[src/rtl/lsio_btn_bank.sv]
// lsio_btn_bank: N-channel push-button monitor.
// Each channel synchronises the raw button level and debounces it on the 1 ms
// tick. While the button is held it measures the press length. When the
// button is released, the channel records a sticky "was pressed" flag and the
// longest press so far, quantised to LP_W bits. A sufficiently long press on a
// reset-capable channel raises a sticky system reset request.
module lsio_btn_bank #(
    parameter int              N_CH     = 4,
    parameter int              CNT_W    = 12,
    parameter int              LP_W     = 5,
    parameter int              LP_SHIFT = 6,
    parameter int              DEB_MS   = 4,
    parameter logic [N_CH-1:0] RST_MASK = N_CH'(1),
    parameter int              RST_MS   = 2048
) (
    input  logic                 clk_i,
    input  logic                 rst_i,
    input  logic                 one_ms_event_i,
    input  logic [N_CH-1:0]      btn_i,
    input  logic [N_CH-1:0]      clear_i,
    output logic [N_CH-1:0]      pressed_o,
    output logic [N_CH-1:0]      was_pressed_o,
    output logic [N_CH*LP_W-1:0] longest_press_o,
    output logic                 irq_o,
    output logic                 reset_req_o
);

    // Debounce counter only needs to reach DEB_MS-1; keep at least one bit
    // so the design still elaborates when debounce is bypassed.
    localparam int              DEB_W    = (DEB_MS < 2) ? 1 : $clog2(DEB_MS);
    localparam logic [DEB_W-1:0] DEB_LAST = DEB_W'((DEB_MS > 0) ? (DEB_MS - 1) : 0);
    localparam logic [CNT_W-1:0] CUR_MAX  = {CNT_W{1'b1}};
    localparam logic [LP_W-1:0]  LP_MAX   = {LP_W{1'b1}};

    // Press length in ms, shifted down and saturated to the record field width.
    function automatic logic [LP_W-1:0] quantise(input logic [CNT_W-1:0] ms);
        logic [CNT_W-1:0] sh;
        sh = ms >> LP_SHIFT;
        if (sh > CNT_W'(LP_MAX)) begin
            quantise = LP_MAX;
        end else begin
            quantise = sh[LP_W-1:0];
        end
    endfunction

    // Larger of two record values.
    function automatic logic [LP_W-1:0] max_lp(input logic [LP_W-1:0] a,
                                               input logic [LP_W-1:0] b);
        if (a > b) begin
            max_lp = a;
        end else begin
            max_lp = b;
        end
    endfunction

    logic [N_CH-1:0] was_vec_s;
    logic [N_CH-1:0] rst_hit_s;
    logic            reset_req_q;
    logic            reset_req_d;

    for (genvar k = 0; k < N_CH; k++) begin : g_ch
        logic             sync1_q,   sync1_d;
        logic             sync2_q,   sync2_d;
        logic             stable_q,  stable_d;
        logic [DEB_W-1:0] deb_cnt_q, deb_cnt_d;
        logic [CNT_W-1:0] cur_q,     cur_d;
        logic             was_q,     was_d;
        logic [LP_W-1:0]  longest_q, longest_d;
        logic             commit_s;
        logic [LP_W-1:0]  q_s;

        // Two-flop synchroniser for the asynchronous button level.
        always_comb begin
            sync1_d = btn_i[k];
            sync2_d = sync1_q;
        end

        // Debounce: the raw level must differ from the stable level for DEB_MS
        // consecutive ticks; any return to the stable level restarts the count.
        always_comb begin
            stable_d  = stable_q;
            deb_cnt_d = deb_cnt_q;
            if (DEB_MS == 0) begin
                stable_d  = sync2_q;
                deb_cnt_d = '0;
            end else if (sync2_q == stable_q) begin
                deb_cnt_d = '0;
            end else if (one_ms_event_i) begin
                if (deb_cnt_q == DEB_LAST) begin
                    stable_d  = sync2_q;
                    deb_cnt_d = '0;
                end else begin
                    deb_cnt_d = deb_cnt_q + DEB_W'(1);
                end
            end else begin
                deb_cnt_d = deb_cnt_q;
            end
        end

        // Press-length counter: saturating ms count while held, zero when idle.
        always_comb begin
            cur_d = cur_q;
            if (!stable_q) begin
                cur_d = '0;
            end else if (one_ms_event_i && (cur_q != CUR_MAX)) begin
                cur_d = cur_q + CNT_W'(1);
            end else begin
                cur_d = cur_q;
            end
        end

        // Release commit: record the press on the 1->0 transition of the
        // debounced level. A simultaneous clear only zeroes the base the
        // commit is merged into, so the fresh press is never lost.
        always_comb begin
            commit_s  = stable_q & ~stable_d;
            q_s       = quantise(cur_q);
            was_d     = was_q;
            longest_d = longest_q;
            if (commit_s) begin
                was_d = 1'b1;
                if (clear_i[k]) begin
                    longest_d = q_s;
                end else begin
                    longest_d = max_lp(longest_q, q_s);
                end
            end else if (clear_i[k]) begin
                was_d     = 1'b0;
                longest_d = '0;
            end else begin
                was_d     = was_q;
                longest_d = longest_q;
            end
        end

        // Reset-request contribution of this channel on its commit cycle.
        always_comb begin
            if (RST_MASK[k] && commit_s && (32'(cur_q) >= 32'(RST_MS))) begin
                rst_hit_s[k] = 1'b1;
            end else begin
                rst_hit_s[k] = 1'b0;
            end
        end

        // Per-channel state registers.
        always_ff @(posedge clk_i or posedge rst_i) begin
            if (rst_i) begin
                sync1_q   <= 1'b0;
                sync2_q   <= 1'b0;
                stable_q  <= 1'b0;
                deb_cnt_q <= '0;
                cur_q     <= '0;
                was_q     <= 1'b0;
                longest_q <= '0;
            end else begin
                sync1_q   <= sync1_d;
                sync2_q   <= sync2_d;
                stable_q  <= stable_d;
                deb_cnt_q <= deb_cnt_d;
                cur_q     <= cur_d;
                was_q     <= was_d;
                longest_q <= longest_d;
            end
        end

        assign pressed_o[k]                    = stable_q;
        assign was_vec_s[k]                    = was_q;
        assign longest_press_o[k*LP_W +: LP_W] = longest_q;
    end

    // Reset request is sticky until the block itself is reset.
    always_comb begin
        if (|rst_hit_s) begin
            reset_req_d = 1'b1;
        end else begin
            reset_req_d = reset_req_q;
        end
    end

    // Reset-request register.
    always_ff @(posedge clk_i or posedge rst_i) begin
        if (rst_i) begin
            reset_req_q <= 1'b0;
        end else begin
            reset_req_q <= reset_req_d;
        end
    end

    assign was_pressed_o = was_vec_s;
    assign irq_o         = |was_vec_s;
    assign reset_req_o   = reset_req_q;

endmodule

[config.mk]
export PLATFORM = asap7
export DESIGN_NAME = lsio_btn_bank
export DESIGN_NICKNAME = d
export VERILOG_FILES = /design/src/rtl/lsio_btn_bank.sv
export SDC_FILE = /design/constraint.sdc
export NUM_CORES = 1
export LEC_CHECK = 0
export BUFFER_PORTS_ARGS = -buffer_cell BUFx2_ASAP7_75t_R
export CELL_PAD_IN_SITES_DETAIL_PLACEMENT = 0
export CELL_PAD_IN_SITES_GLOBAL_PLACEMENT = 1
export CORE_ASPECT_RATIO = 1.4
export CORE_MARGIN = 1.5
export CORE_UTILIZATION = 54
export CORNER = BC
export CTS_CLUSTER_DIAMETER = 10
export DETAILED_ROUTE_END_ITERATION = 10
export HOLD_SLACK_MARGIN = 3.0
export PLACE_DENSITY = 0.95
export SYNTH_ARGS = -nofsm -noshare
export SYNTH_HDL_FRONTEND = slang
export SYNTH_SLANG_ARGS = --single-unit
[constraint.sdc]
# times in ps, capacitances in fF
create_clock -name clk_i -period 370 [get_ports clk_i]
set_clock_uncertainty 20 [all_clocks]
set_input_delay 18.5 -clock clk_i [delete_from_list [all_inputs] [get_ports clk_i]]
set_output_delay 18.5 -clock clk_i [all_outputs]
set_load 1 [all_outputs]
Word-level counts from Yosys, hierarchy flattened --
Cells that the tools add are included.
Storage, ports and cells: output and inout bits 30, register bits 93, input bits 11, logic and storage cells 153
Operators by class: eq/ne operators 20, reduce and logical (&&, ||, !) cells 18, add/sub/neg operators 8, multiplexer cells 61, magnitude comparators 9, bitwise gates (word level) 8
Operators with widths (count):
- 2-to-1 mux 5 bit | 20
- 2-to-1 mux 12 bit | 8
- adder 12 x 1 -> 12 bit (second input constant) | 4
- != test 12 bit (second input constant) | 4
- greater-than comparator 6 x 5 -> 1 bit (second input constant) | 4
- 2-to-1 mux 2 bit | 12
- 2-to-1 mux 1 bit | 21
- greater-than comparator 5 bit | 4
- nonzero test 2 bit | 8
- greater-or-equal comparator 12 bit (second input constant) | 1
- adder 2 x 1 -> 2 bit (second input constant) | 4
- == test 2 bit (second input constant) | 4
- != test 2 x 1 -> 1 bit (second input constant) | 4
- != test 2 bit (second input constant) | 4
- AND reduction 2 bit | 4
- logical AND 1 bit | 5
- AND 1 bit | 4
- == test 1 bit | 4
- NOT 1 bit | 4
- OR reduction 4 bit | 1

Depth between registers and ports, before layout --
Gate-level depths: netlist (run 1).
word-level depth 8, mapped depth 9

Worst setup path before layout (run 1) --
Ideal clock, no wire load.
path type reg-to-reg, from reg g_ch[1].cur_q[0], to reg g_ch[1].cur_q[2], cell stages (with the launch flop) 7, data required time 335.4 ps, data arrival time 224.6 ps, slack 110.7 ps, period minus slack after synthesis 259.3 ps, cells stage by stage DFFASRHQNx1 -> OR4x2 -> OR4x1 -> OAI21x1 -> NOR3x1 -> XNOR2x2 -> AND2x2
On the way: word-level cells in the longest chain between the ends 3, elaborated cells between the ends (all ways) 6, classes of those cells 1 x add/sub; 2 x eq/ne; 2 x mux; 1 x reduce/logical
RTL lines:
- start: declaration | line 66 | logic [CNT_W-1:0] cur_q, cur_d;
- start signal: assignment | line 160 | cur_q <= cur_d;
- adder 12 x 1 -> 12 bit or != test 12 bit (tied branches) | line 106, 105
- 2-to-1 mux 12 bit or logical AND 1 bit (tied branches) | line 105 | end else if (one_ms_event_i && (cur_q != CUR_MAX)) begin
- 2-to-1 mux 12 bit or != test 2 x 1 -> 1 bit (tied branches)
Several ways; a longest one is shown, not always the timed one. The select of a mux whose other input is x is not followed. A chain may end at the register's enable or synchronous reset.

Worst setup path in the final report (run 1) --
from reg g_ch[3].stable_q, to reg g_ch[3].longest_q[1]
On the way: word-level cells in the longest chain between the ends 7, elaborated cells between the ends (all ways) 9, classes of those cells 1 x eq/ne; 4 x mux; 2 x bitwise; 2 x reduce/logical
RTL lines:
- start: declaration | line 64 | logic stable_q, stable_d;
- start signal: assignment | line 158 | stable_q <= stable_d;
- 2-to-1 mux 1 bit | line 89 | if (deb_cnt_q == DEB_LAST) begin
- 2-to-1 mux 1 bit | line 88 | end else if (one_ms_event_i) begin
- 2-to-1 mux 1 bit | line 86 | end else if (sync2_q == stable_q) begin
- NOT 1 bit | line 116 | commit_s = stable_q & ~stable_d;
- AND 1 bit (*) | line 116
- nonzero test 2 bit (no line)
- AND reduction 2 bit (no line)
- end signal: assignment | line 162 | longest_q <= longest_d;
- end: declaration | line 68 | logic [LP_W-1:0] longest_q, longest_d;
Every way passes the cells marked *; elsewhere a longest branch is shown, timed or not.

==> results of run 1 <==
==> flip-flops by register name, summed over array words and instances, names as in the netlist <==
| signal | flops |
|---|---|
| g_ch.stable_q | 4 |
| g_ch.longest_q | 20 |
| g_ch.cur_q | 48 |
| g_ch.deb_cnt_q | 8 |
| g_ch.sync2_q | 4 |
| reset_req_o | 1 |
| g_ch.was_q | 4 |
| g_ch.sync1_q | 4 |
==> through the flow <==
stage	area (um^2)	worst slack, ps	std cells	total power, mW
2_1_floorplan	79.27	110.7	600	0.6182
3_3_place_gp	82.54	104.7	708	0.6309
3_5_place_dp	82.54	99.51	708	0.6386
4_1_cts	87.10	94.49	763	0.8621
5_1_grt	87.10	87.78	763	0.8886
6_report	87.10	93.40	763	0.8598
==> cell type report <==
type                            instances  area [um^2]
Clock buffer                           11        1.327
Clock inverter                          3       0.2479
Fill cell                             692        49.72
Inverter                               63        2.770
Multi-Input combinational cell        315        34.32
Sequential cell                        93        35.25
Tap cell                              102        2.974
Tie cell                               93        4.068
Timing Repair Buffer                   83        6.138
==> per-layer routing <==
layer	up-vias	wire (um)	track usage, %	share of wire [%]
M2	2896	467	15.81	36
M5	0	19	1.619	1.5
M6	0	0	0	0
M3	223	722	16.89	56
M1	1940	-	-	-
M4	21	86	1.751	6.6
M7	-	0	0	0
==> power groups by stage <==
stage | registers [mW] | logic [mW] | clock network (mW)
after floorplan | 0.373 | 0.245 | 0
after global placement | 0.393 | 0.238 | 0
after detailed placement | 0.396 | 0.243 | 0
after CTS | 0.388 | 0.253 | 0.221
after global routing | 0.392 | 0.265 | 0.232
final | 0.388 | 0.253 | 0.219
==> worst min path at each step <==
stage | start | end | slack, ps | depth (start not counted)
after floorplan | btn_i[0] | g_ch[0].sync1_q$_DFF_PP0_ | -11 | 0
after global placement | btn_i[0] | g_ch[0].sync1_q$_DFF_PP0_ | -0.4 | 1
after detailed placement | btn_i[0] | g_ch[0].sync1_q$_DFF_PP0_ | -0.4 | 1
after CTS | btn_i[3] | g_ch[3].sync1_q$_DFF_PP0_ | 5 | 6
after global routing | btn_i[3] | g_ch[3].sync1_q$_DFF_PP0_ | 6 | 6
final | rst_i | g_ch[3].cur_q[6]$_DFFE_PP0P_ | 3 | 3
==> cells in the final DEF (no fill, tap or decap), types with 2 or more instances in the layout <==
cell / count
XNOR2x2: 13
OAI21x1: 21
INVx1: 62
MAJx2: 2
OR3x1: 19
AOI21x1: 18
AND5x1: 5
OA21x2: 18
OR4x2: 3
NAND2x1: 23
DFFASRHQNx1: 93
NOR2x1: 17
OA211x2: 10
BUFx2: 81
OR2x2: 6
AO221x1: 3
AO22x1: 3
XOR2x2: 15
BUFx4: 9
NAND3x1: 4
AO21x1: 33
TIEHIx1: 93
AND3x1: 21
INVx3: 2
AOI211x1: 4
OR5x1: 10
NOR3x1: 5
AND2x2: 25
AND4x1: 7
OR4x1: 19
AOI22x1: 4
==> worst reg2reg max path, stage by stage, from the launching register on <==
cell and delay (ps):
DFFASRHQNx1 64, INVx1 40, AND5x1 47, OA21x2 34
OR3x1 18, AND5x1 29, BUFx2 14
==> what timing repair did <==
action / 4_1_cts / 5_1_grt
hold buffers: 41 / 0
hold endpoints to repair: 92 / 0
setup endpoints to repair: 0 / 0
resized for setup: 0 / 0
==> cells by family (layout without fill, tap and decap cells) <==
kind of cell | Yosys count | count (layout) | synth area share [%]
AND/OR/NAND/NOR | 166 | 166 | 21.47
adder cells (fa/ha/maj) | 2 | 2 | 0.3488
buffers and inverters | 99 | 160 | 7.479
flip-flops | 93 | 93 | 46.85
other | 1 | 93 | 0.05813
AO/OA/AOI/OAI | 119 | 119 | 17.83
XOR/XNOR | 28 | 28 | 5.968
==> results.txt, run 1 <==
* Proportion of power drawn by combinational gates: 29.4%
- TritonCTS built the clock tree.
- The congestion estimate from routability-driven global placement came to 0.5282.
* Clock input transition at the sequential cells of the worst setup and hold paths: 21 ps
- GRT Resource Usage Total: 7.462%
- Total Routed Length: 1.295 mm
- The run finished with clean final reports.
- Min Tclk post-route: 276.6 ps
- Die width: 12.98 um
* Largest buffer count on any clock path: 2
- Sw power: 313.0 uW
* H-tree lvl count: 3
* Sink Count: 93
* CP peak stage delay: 64 ps
* Global-route wire length before repair: 2.221 mm
- Cell family with most CP delay: simple AND/OR/NAND/NOR gates
- Placeable core area: 136.8 um^2
- In this run the biggest area consumer among cell types represents 46.85% of the synthesized area.
* Drt via density: 6.658
* Cell types occupying the most area after synthesis: DFFASRHQNx1 47%, AO21x1 3.8%, INVx1 3.7%, OAI21x1 3.3%, XOR2x2 3.2%
- The clock network burns 25.5% of the power.
- CTS placed an instance of BUFx4 at the clock tree root.
- Reg2reg end: g_ch[3].longest_q[1]$_DFFE_PP0P_
* Fraction of layout instances using a drive strength above 1: 29.50%
- CP Capture Type: flop
- Once detailed placement completed, the half-perimeter wirelength came to 937.5 um.
- The worst register-to-register path has a depth of 6.
- Total number of placement rows: 51
- Global-route congestion overflow total: 0
- Setup total negative slack on the finished layout was measured at 0 ps.
- Static leakage power: 41.07 nW
- In this run, distinct cell masters in the synthesized netlist total 39.
- Switching share of total power: 36.40%
* Avg Synthesized Cell Area: 0.1481 um^2
- Cells traversed along the worst timing path: INVx1 -> AND5x1 -> OA21x2 -> OR3x1 -> AND5x1 -> BUFx2
- In the routed design, unresolved DRC markers number 0.
- Number of port buffers: 40
- Top cell by count, worst path: AND5x1
- Final slew viol count: 0
- Crit path buf inv count: 2
- Maximum fanout along the worst path: 11
- After detailed routing, the average wire length per cell comes to 1.697 um.
* Slack of the worst reg-to-reg path: 93 ps
* Critical path launch point: g_ch[3].stable_q$_DFF_PP0_
* Final net count: 669
- Measured along the y axis, the die boundary spans 16.97 um.
* Internal: 546.8 uW
* Required time of the critical path: 386 ps
- Pin count of the biggest net entering global routing: 60
- The most critical setup path has its endpoint at g_ch[3].longest_q[1]$_DFFE_PP0P_.
* Critical-path top delay cell: DFFASRHQNx1
- For this configuration, the core starts out at a cell density of 55.00%.
* Top cell types by occurrence after synthesis: 93 x DFFASRHQNx1, 63 x INVx1, 33 x AO21x1
- From synthesis to final layout, the design area changed by 15.75%.
* Synth warn: 1
* Power density normalized to cell area: 9871 nW/um^2
- Path length in cells of the critical path: 6
- Final Setup Violations: 0
- For this design the top-level I/O count stands at 41.
- Max-cap violations in this run came to 0.
- Number of search-and-repair iterations in the first detailed-routing pass: 4
* Number of instances in the synthesized netlist: 508
- The critical path in this run is classified as flop to flop.
- Number of global-route vias before repair: 4996
- The tightest hold path in the finished design has a slack of 3.397 ps.
- The clock reaches the later pin of the worst-skew pair after 48 ps.
- The most used flip-flop cell after synthesis is DFFASRHQNx1.
* Asr flop ratio synth: 100.0%
- FF-to-FF Start: g_ch[3].stable_q$_DFF_PP0_
- In this run the post-CTS setup repair buffer count came out at 0.
* Worst Path Arrival: 292 ps
* DIE AREA: 220.2 um^2
* Top-count cell post-synth: DFFASRHQNx1
- Peak VDD IR: 3044 uV
* Remaining antenna violation count: 0
- For this block, the initial DRC count from the detailed router was 124.
- Setup repair after global routing left no endpoint under its margin.
- Post-Synthesis Cell Area: 75.25 um^2
- The worst setup path is launched from a flop.
* Routed vias: 5080
- Of the synthesized area, sequential elements account for 46.85%.
* Number of hold violations in the final report: 0
- Once layout is complete, the utilization of the core stands at 63.66%.
- Counting flops and latches in the post-synthesis netlist gives 93.
- At the pin with the least slew margin, the transition time is 196.1 ps.
- Total CTS buffers: 9
- Post-route fraction of the period consumed by the critical path: 74.76%
* Worst hold-check path type: input port to async pin
- The largest total area in the synthesized netlist belongs to DFFASRHQNx1.
- The share of total power dissipated in sequential elements is 45.1%.
* Number of antenna cells inserted: 0
* Remaining max-slew budget at the tightest pin: 38.72%
- Based on the critical path, the design can be clocked at up to 3615 MHz.
Power figures use the tool's default switching activity.
==> run 2: changes to the inputs <==
ABC_AREA = 1   (was default)
CORE_UTILIZATION = 50   (was 54)
PLACE_DENSITY = 0.93   (was 0.95)
clock period = 270 ps   (was 370 ps; I/O delays follow)
==> results.txt, run 2 <==
- The number of ports placed on the die boundary came to 41 (unchanged).
- The H-tree depth reported by CTS was 3 (unchanged).
* CP Capture Type: flop
* Regs by FF count: g_ch.cur_q (48), g_ch.longest_q (20), g_ch.deb_cnt_q (8)
- Biggest register: g_ch.cur_q
- The number of setup buffers added after CTS came to 0 (unchanged).
* Initial standard-cell utilization of the core: 51.08% (-3.9 points)
- The maximum clock rate is 4065 MHz (+12%).
* Drt first-iter violations: 102 (-18%)
- Final Setup Violations: 0 (unchanged)
- Post-Synthesis Cell Area: 94.03 um^2 (+25%)
- Min Tclk post-route: 246.0 ps (-30.62 ps)
* Number of hold violations in the final report: 0 (unchanged)
* Routed vias: 5986 (+18%)
- Pin count of the biggest net entering global routing: 48 (-20%)
- Required time of the critical path: 286 ps (-100 ps)
- Slack of the worst reg-to-reg path: 24 ps (-69 ps)
- Total number of placement rows: 59 (+16%)
- The area growth from synthesis to layout is 14.99%.
* Worst Path Arrival: 262 ps (-31 ps)
- Detail-routed net length per standard cell: 1.534 um (-9.6%)
* Cell family with most CP delay: simple AND/OR/NAND/NOR gates
- Maximum fanout along the worst path: 10 (-1)
* Total CTS buffers: 9 (unchanged)
- Transition time at the pin with the least slew margin: 106.2 ps (-89.87 ps)
- The number of detailed-routing iterations run before antenna repair was 3 (-1).
- The fraction of registers with async set or reset after synthesis came to 100.0% (unchanged).
- Detailed-routing wirelength on M2: 556 um (+19%)
* Post-Route Setup TNS: 0 ps (unchanged)
- Sorting the synthesized cells by how often they occur yields 93 x DFFASRHQNx1, 93 x INVx1, 93 x NAND2x1.
- The count of instances resized after the clock tree is built is 0 (unchanged).
- The share of the synthesized area in the top cell type came to 37.49% (-9.4 points).
* Minimum hold slack: 6.376 ps (+2.979 ps)
- Static leakage power: 52.95 nW (+29%)
* Critical path launch point: g_ch[0].cur_q[0]$_DFFE_PP0P_
- The sequential share of power came to 34.9% (-10 points).
- Total Routed Length: 1.513 mm (+17%)
* Hold buffer count at cts: 47 (+15%)
- Worst setup SP type: flop
- TritonCTS built the clock tree.
- Proportion of power drawn by combinational gates: 38.3% (+8.9 points)
- The worst register-to-register path ends at g_ch[0].cur_q[2]$_DFFE_PP0P_.
- The headroom to the max-slew limit came to 66.80% (+28 points).
* Number of antenna cells inserted: 0 (unchanged)
- The area inside the core boundary is 184.1 um^2 (+35%).
- The reported net switching power was 584.2 uW (+87%).
* Worst hold path depth: 7
* Maximum capacitance violations: 0 (unchanged)
- The mean number of vias per cell was 6.071 (-8.8%).
- Walking the worst path, the cells encountered are NOR2x2 -> NAND3x2 -> NOR2x2 -> NAND2x2 -> NOR2x1 -> AOI21x1 -> OAI21x1 -> NAND2x1.
- Avg Synthesized Cell Area: 0.1363 um^2 (-8.0%)
- Outcome: completed
- Die Y-Extent: 19.23 um (+13%)
- DR WL M4: 79 um (-8.1%)
- Die width: 14.59 um (+12%)
- The switching part of the total came to 42.31% (+5.9 points).
- Final slew viol count: 0 (unchanged)
* Clock input transition at the sequential cells of the worst setup and hold paths: 21 ps (about the same)
* Cell chosen for the clock root: BUFx4
* FF-to-FF Start: g_ch[0].cur_q[0]$_DFFE_PP0P_
- The total number of yosys warnings is 1 (unchanged).
- The part of the total power dissipated in the clock network was 26.8% (+1.3 points).
- The post-synthesis instance total was 690 (+36%).
- Library cell occupying the most area in the post-synthesis netlist: DFFASRHQNx1
- Setup repair after global routing left no endpoint under its margin.
* Clock Latency Late Sink: 50 ps (+2 ps)
- Leading cell types in the layout, fill and taps excluded: 93 x NAND2x1, 93 x DFFASRHQNx1, 93 x TIEHIx1
- Global-route congestion overflow total: 0 (unchanged)
- Final net count: 874 (+31%)
* Number of port buffers: 40 (unchanged)
* Post-route fraction of the period consumed by the critical path: 91.11% (+16 points)
- The largest individual stage delay along the critical path comes from the cell DFFASRHQNx1.
- The clock sink count came to 93 (unchanged).
- The number of cells on the critical path came to 8 (+2).
- The number of global-route vias before repair came to 5854 (+17%).
- Amount of wire on M3 after detailed routing: 838 um (+16%)
* Cell types occupying the most area after synthesis: DFFASRHQNx1 37%, NAND2x1 8.7%, OAI21x1 7.7%, NOR2x1 6.9%, AOI21x1 5.0%
- Remaining antenna violation count: 0 (unchanged)
* Top cell by count, worst path: NOR2x2
- The total of flip-flops plus latches after synthesis was 93 (unchanged).
- The combined buffer and inverter count along the critical path is 0 (-2).
- Residual DRC: 0 (unchanged)
* Capture point of the critical path: g_ch[0].cur_q[2]$_DFFE_PP0P_
* Fraction of layout instances using a drive strength above 1: 25.69% (-3.8 points)
* Peak VDD IR: 6958 uV (+130%)
- The critical path in this run is classified as flop to flop.
- Largest buffer count on any clock path: 2 (unchanged)
- The HPWL after detailed placement was 1.119 mm (+19%).
* Top flip-flop cell by instance count after synthesis: DFFASRHQNx1
- Cell depth of the worst flop-to-flop path: 8 (+2)
- The post-synthesis cell type count came to 33 (-15%).
- Global placement routability congestion: 0.4957 (-6.2%)
- Worst hold-check path type: input port to flop
- The delay of the slowest cell on the worst path is 58 ps (-7 ps).
- The area of the die came to 280.5 um^2 (+27%).
- Seq/Total Area, Yosys: 37.49% (-9.4 points)
- Power density normalized to cell area: 12770 nW/um^2 (+29%)
* Internal: 796.6 uW (+46%)
* Global-route wire length before repair: 2.609 mm (+17%)
- The flip-flop count of the largest register, all copies and words added is 48 (unchanged).
- GRT Resource Usage Total: 7.024% (-0.44 points)
run 2: changes by cell type in the layout (fill, tap and decap cells not counted), moves of 13 or more:
cell     delta
NAND2x1    +70
NOR2x1     +57
OAI21x1    +41
INVx1      +30
NAND3x1    +24
AOI21x1    +22
NAND2x2    +21
OR4x1      -17
BUFx3      +15
OR3x1      -15
NOR2x2     +13
XNOR2x2    -13
run 2: worst min-delay path by stage:
stage / from / slack (ps) / to
2_1_floorplan: btn_i[0] / -16 / g_ch[0].sync1_q$_DFF_PP0_
3_3_place_gp: btn_i[0] / -5 / g_ch[0].sync1_q$_DFF_PP0_
3_5_place_dp: btn_i[3] / -5 / g_ch[3].sync1_q$_DFF_PP0_
4_1_cts: clear_i[1] / 4 / g_ch[1].longest_q[1]$_DFFE_PP0P_
5_1_grt: clear_i[1] / 5 / g_ch[1].was_q$_DFFE_PP0P_
6_report: clear_i[1] / 6 / g_ch[1].longest_q[1]$_DFFE_PP0P_
run 2: final cells by class:
cell class              instances  area [um^2]
fillers                      1035        75.96
multi-input cells             457        50.45
flip-flops and latches         93        35.25
repair buffers                104        7.888
inverters                     105        4.913
tie cells                      93        4.068
well taps                     118        3.441
clock buffers                  13        1.852
clock inverters                 3       0.2624
run 2: kinds of logic (layout without fill, tap and decap cells):
family	Yosys count	count (layout)	synth area share (%)
XOR/XNOR	16	16	2.745
AO/OA/AOI/OAI	142	142	16.92
other	1	93	0.04652
buffers and inverters	139	225	8.808
flip-flops	93	93	37.49
AND/OR/NAND/NOR	299	299	33.99
run 2: routing by layer:
| metal | vias to the layer above | global-route usage, % | part of all wire, % |
|---|---|---|---|
| M1 | 2400 | - | - |
| M2 | 3344 | 14.73 | 37 |
| M3 | 205 | 15.78 | 55 |
| M4 | 37 | 1.344 | 5.2 |
| M5 | 0 | 2.133 | 2.6 |
| M6 | 0 | 0 | 0 |
| M7 | - | 0 | 0 |
run 2: power by group through the flow:
stage	logic (mW)	registers, mW	clock network (mW)
floorplan	0.503	0.472	0
global placement	0.514	0.492	0
detailed placement	0.517	0.493	0
CTS	0.532	0.482	0.377
global route	0.558	0.485	0.390
finish	0.529	0.481	0.370
run 2: metrics by stage:
| stage | util, % | cell area (um^2) | setup WS, ps | total power, mW | std cells |
|---|---|---|---|---|---|
| floorplan | - | 98.05 | 46.77 | 0.9750 | 782 |
| global placement | 55.73 | 102.6 | 29.06 | 1.006 | 923 |
| detailed placement | 55.73 | 102.6 | 26.46 | 1.009 | 923 |
| CTS | 58.74 | 108.1 | 23.00 | 1.391 | 986 |
| global route | 58.74 | 108.1 | 12.68 | 1.433 | 986 |
| finish | 58.74 | 108.1 | 24.01 | 1.381 | 986 |
run 2: worst min-delay path, cell delays in order:
cell and delay (ps):
BUFx2 10, BUFx2 11, BUFx2 12, INVx2 4, BUFx2 20, AOI21x1 10
NOR2x1 7
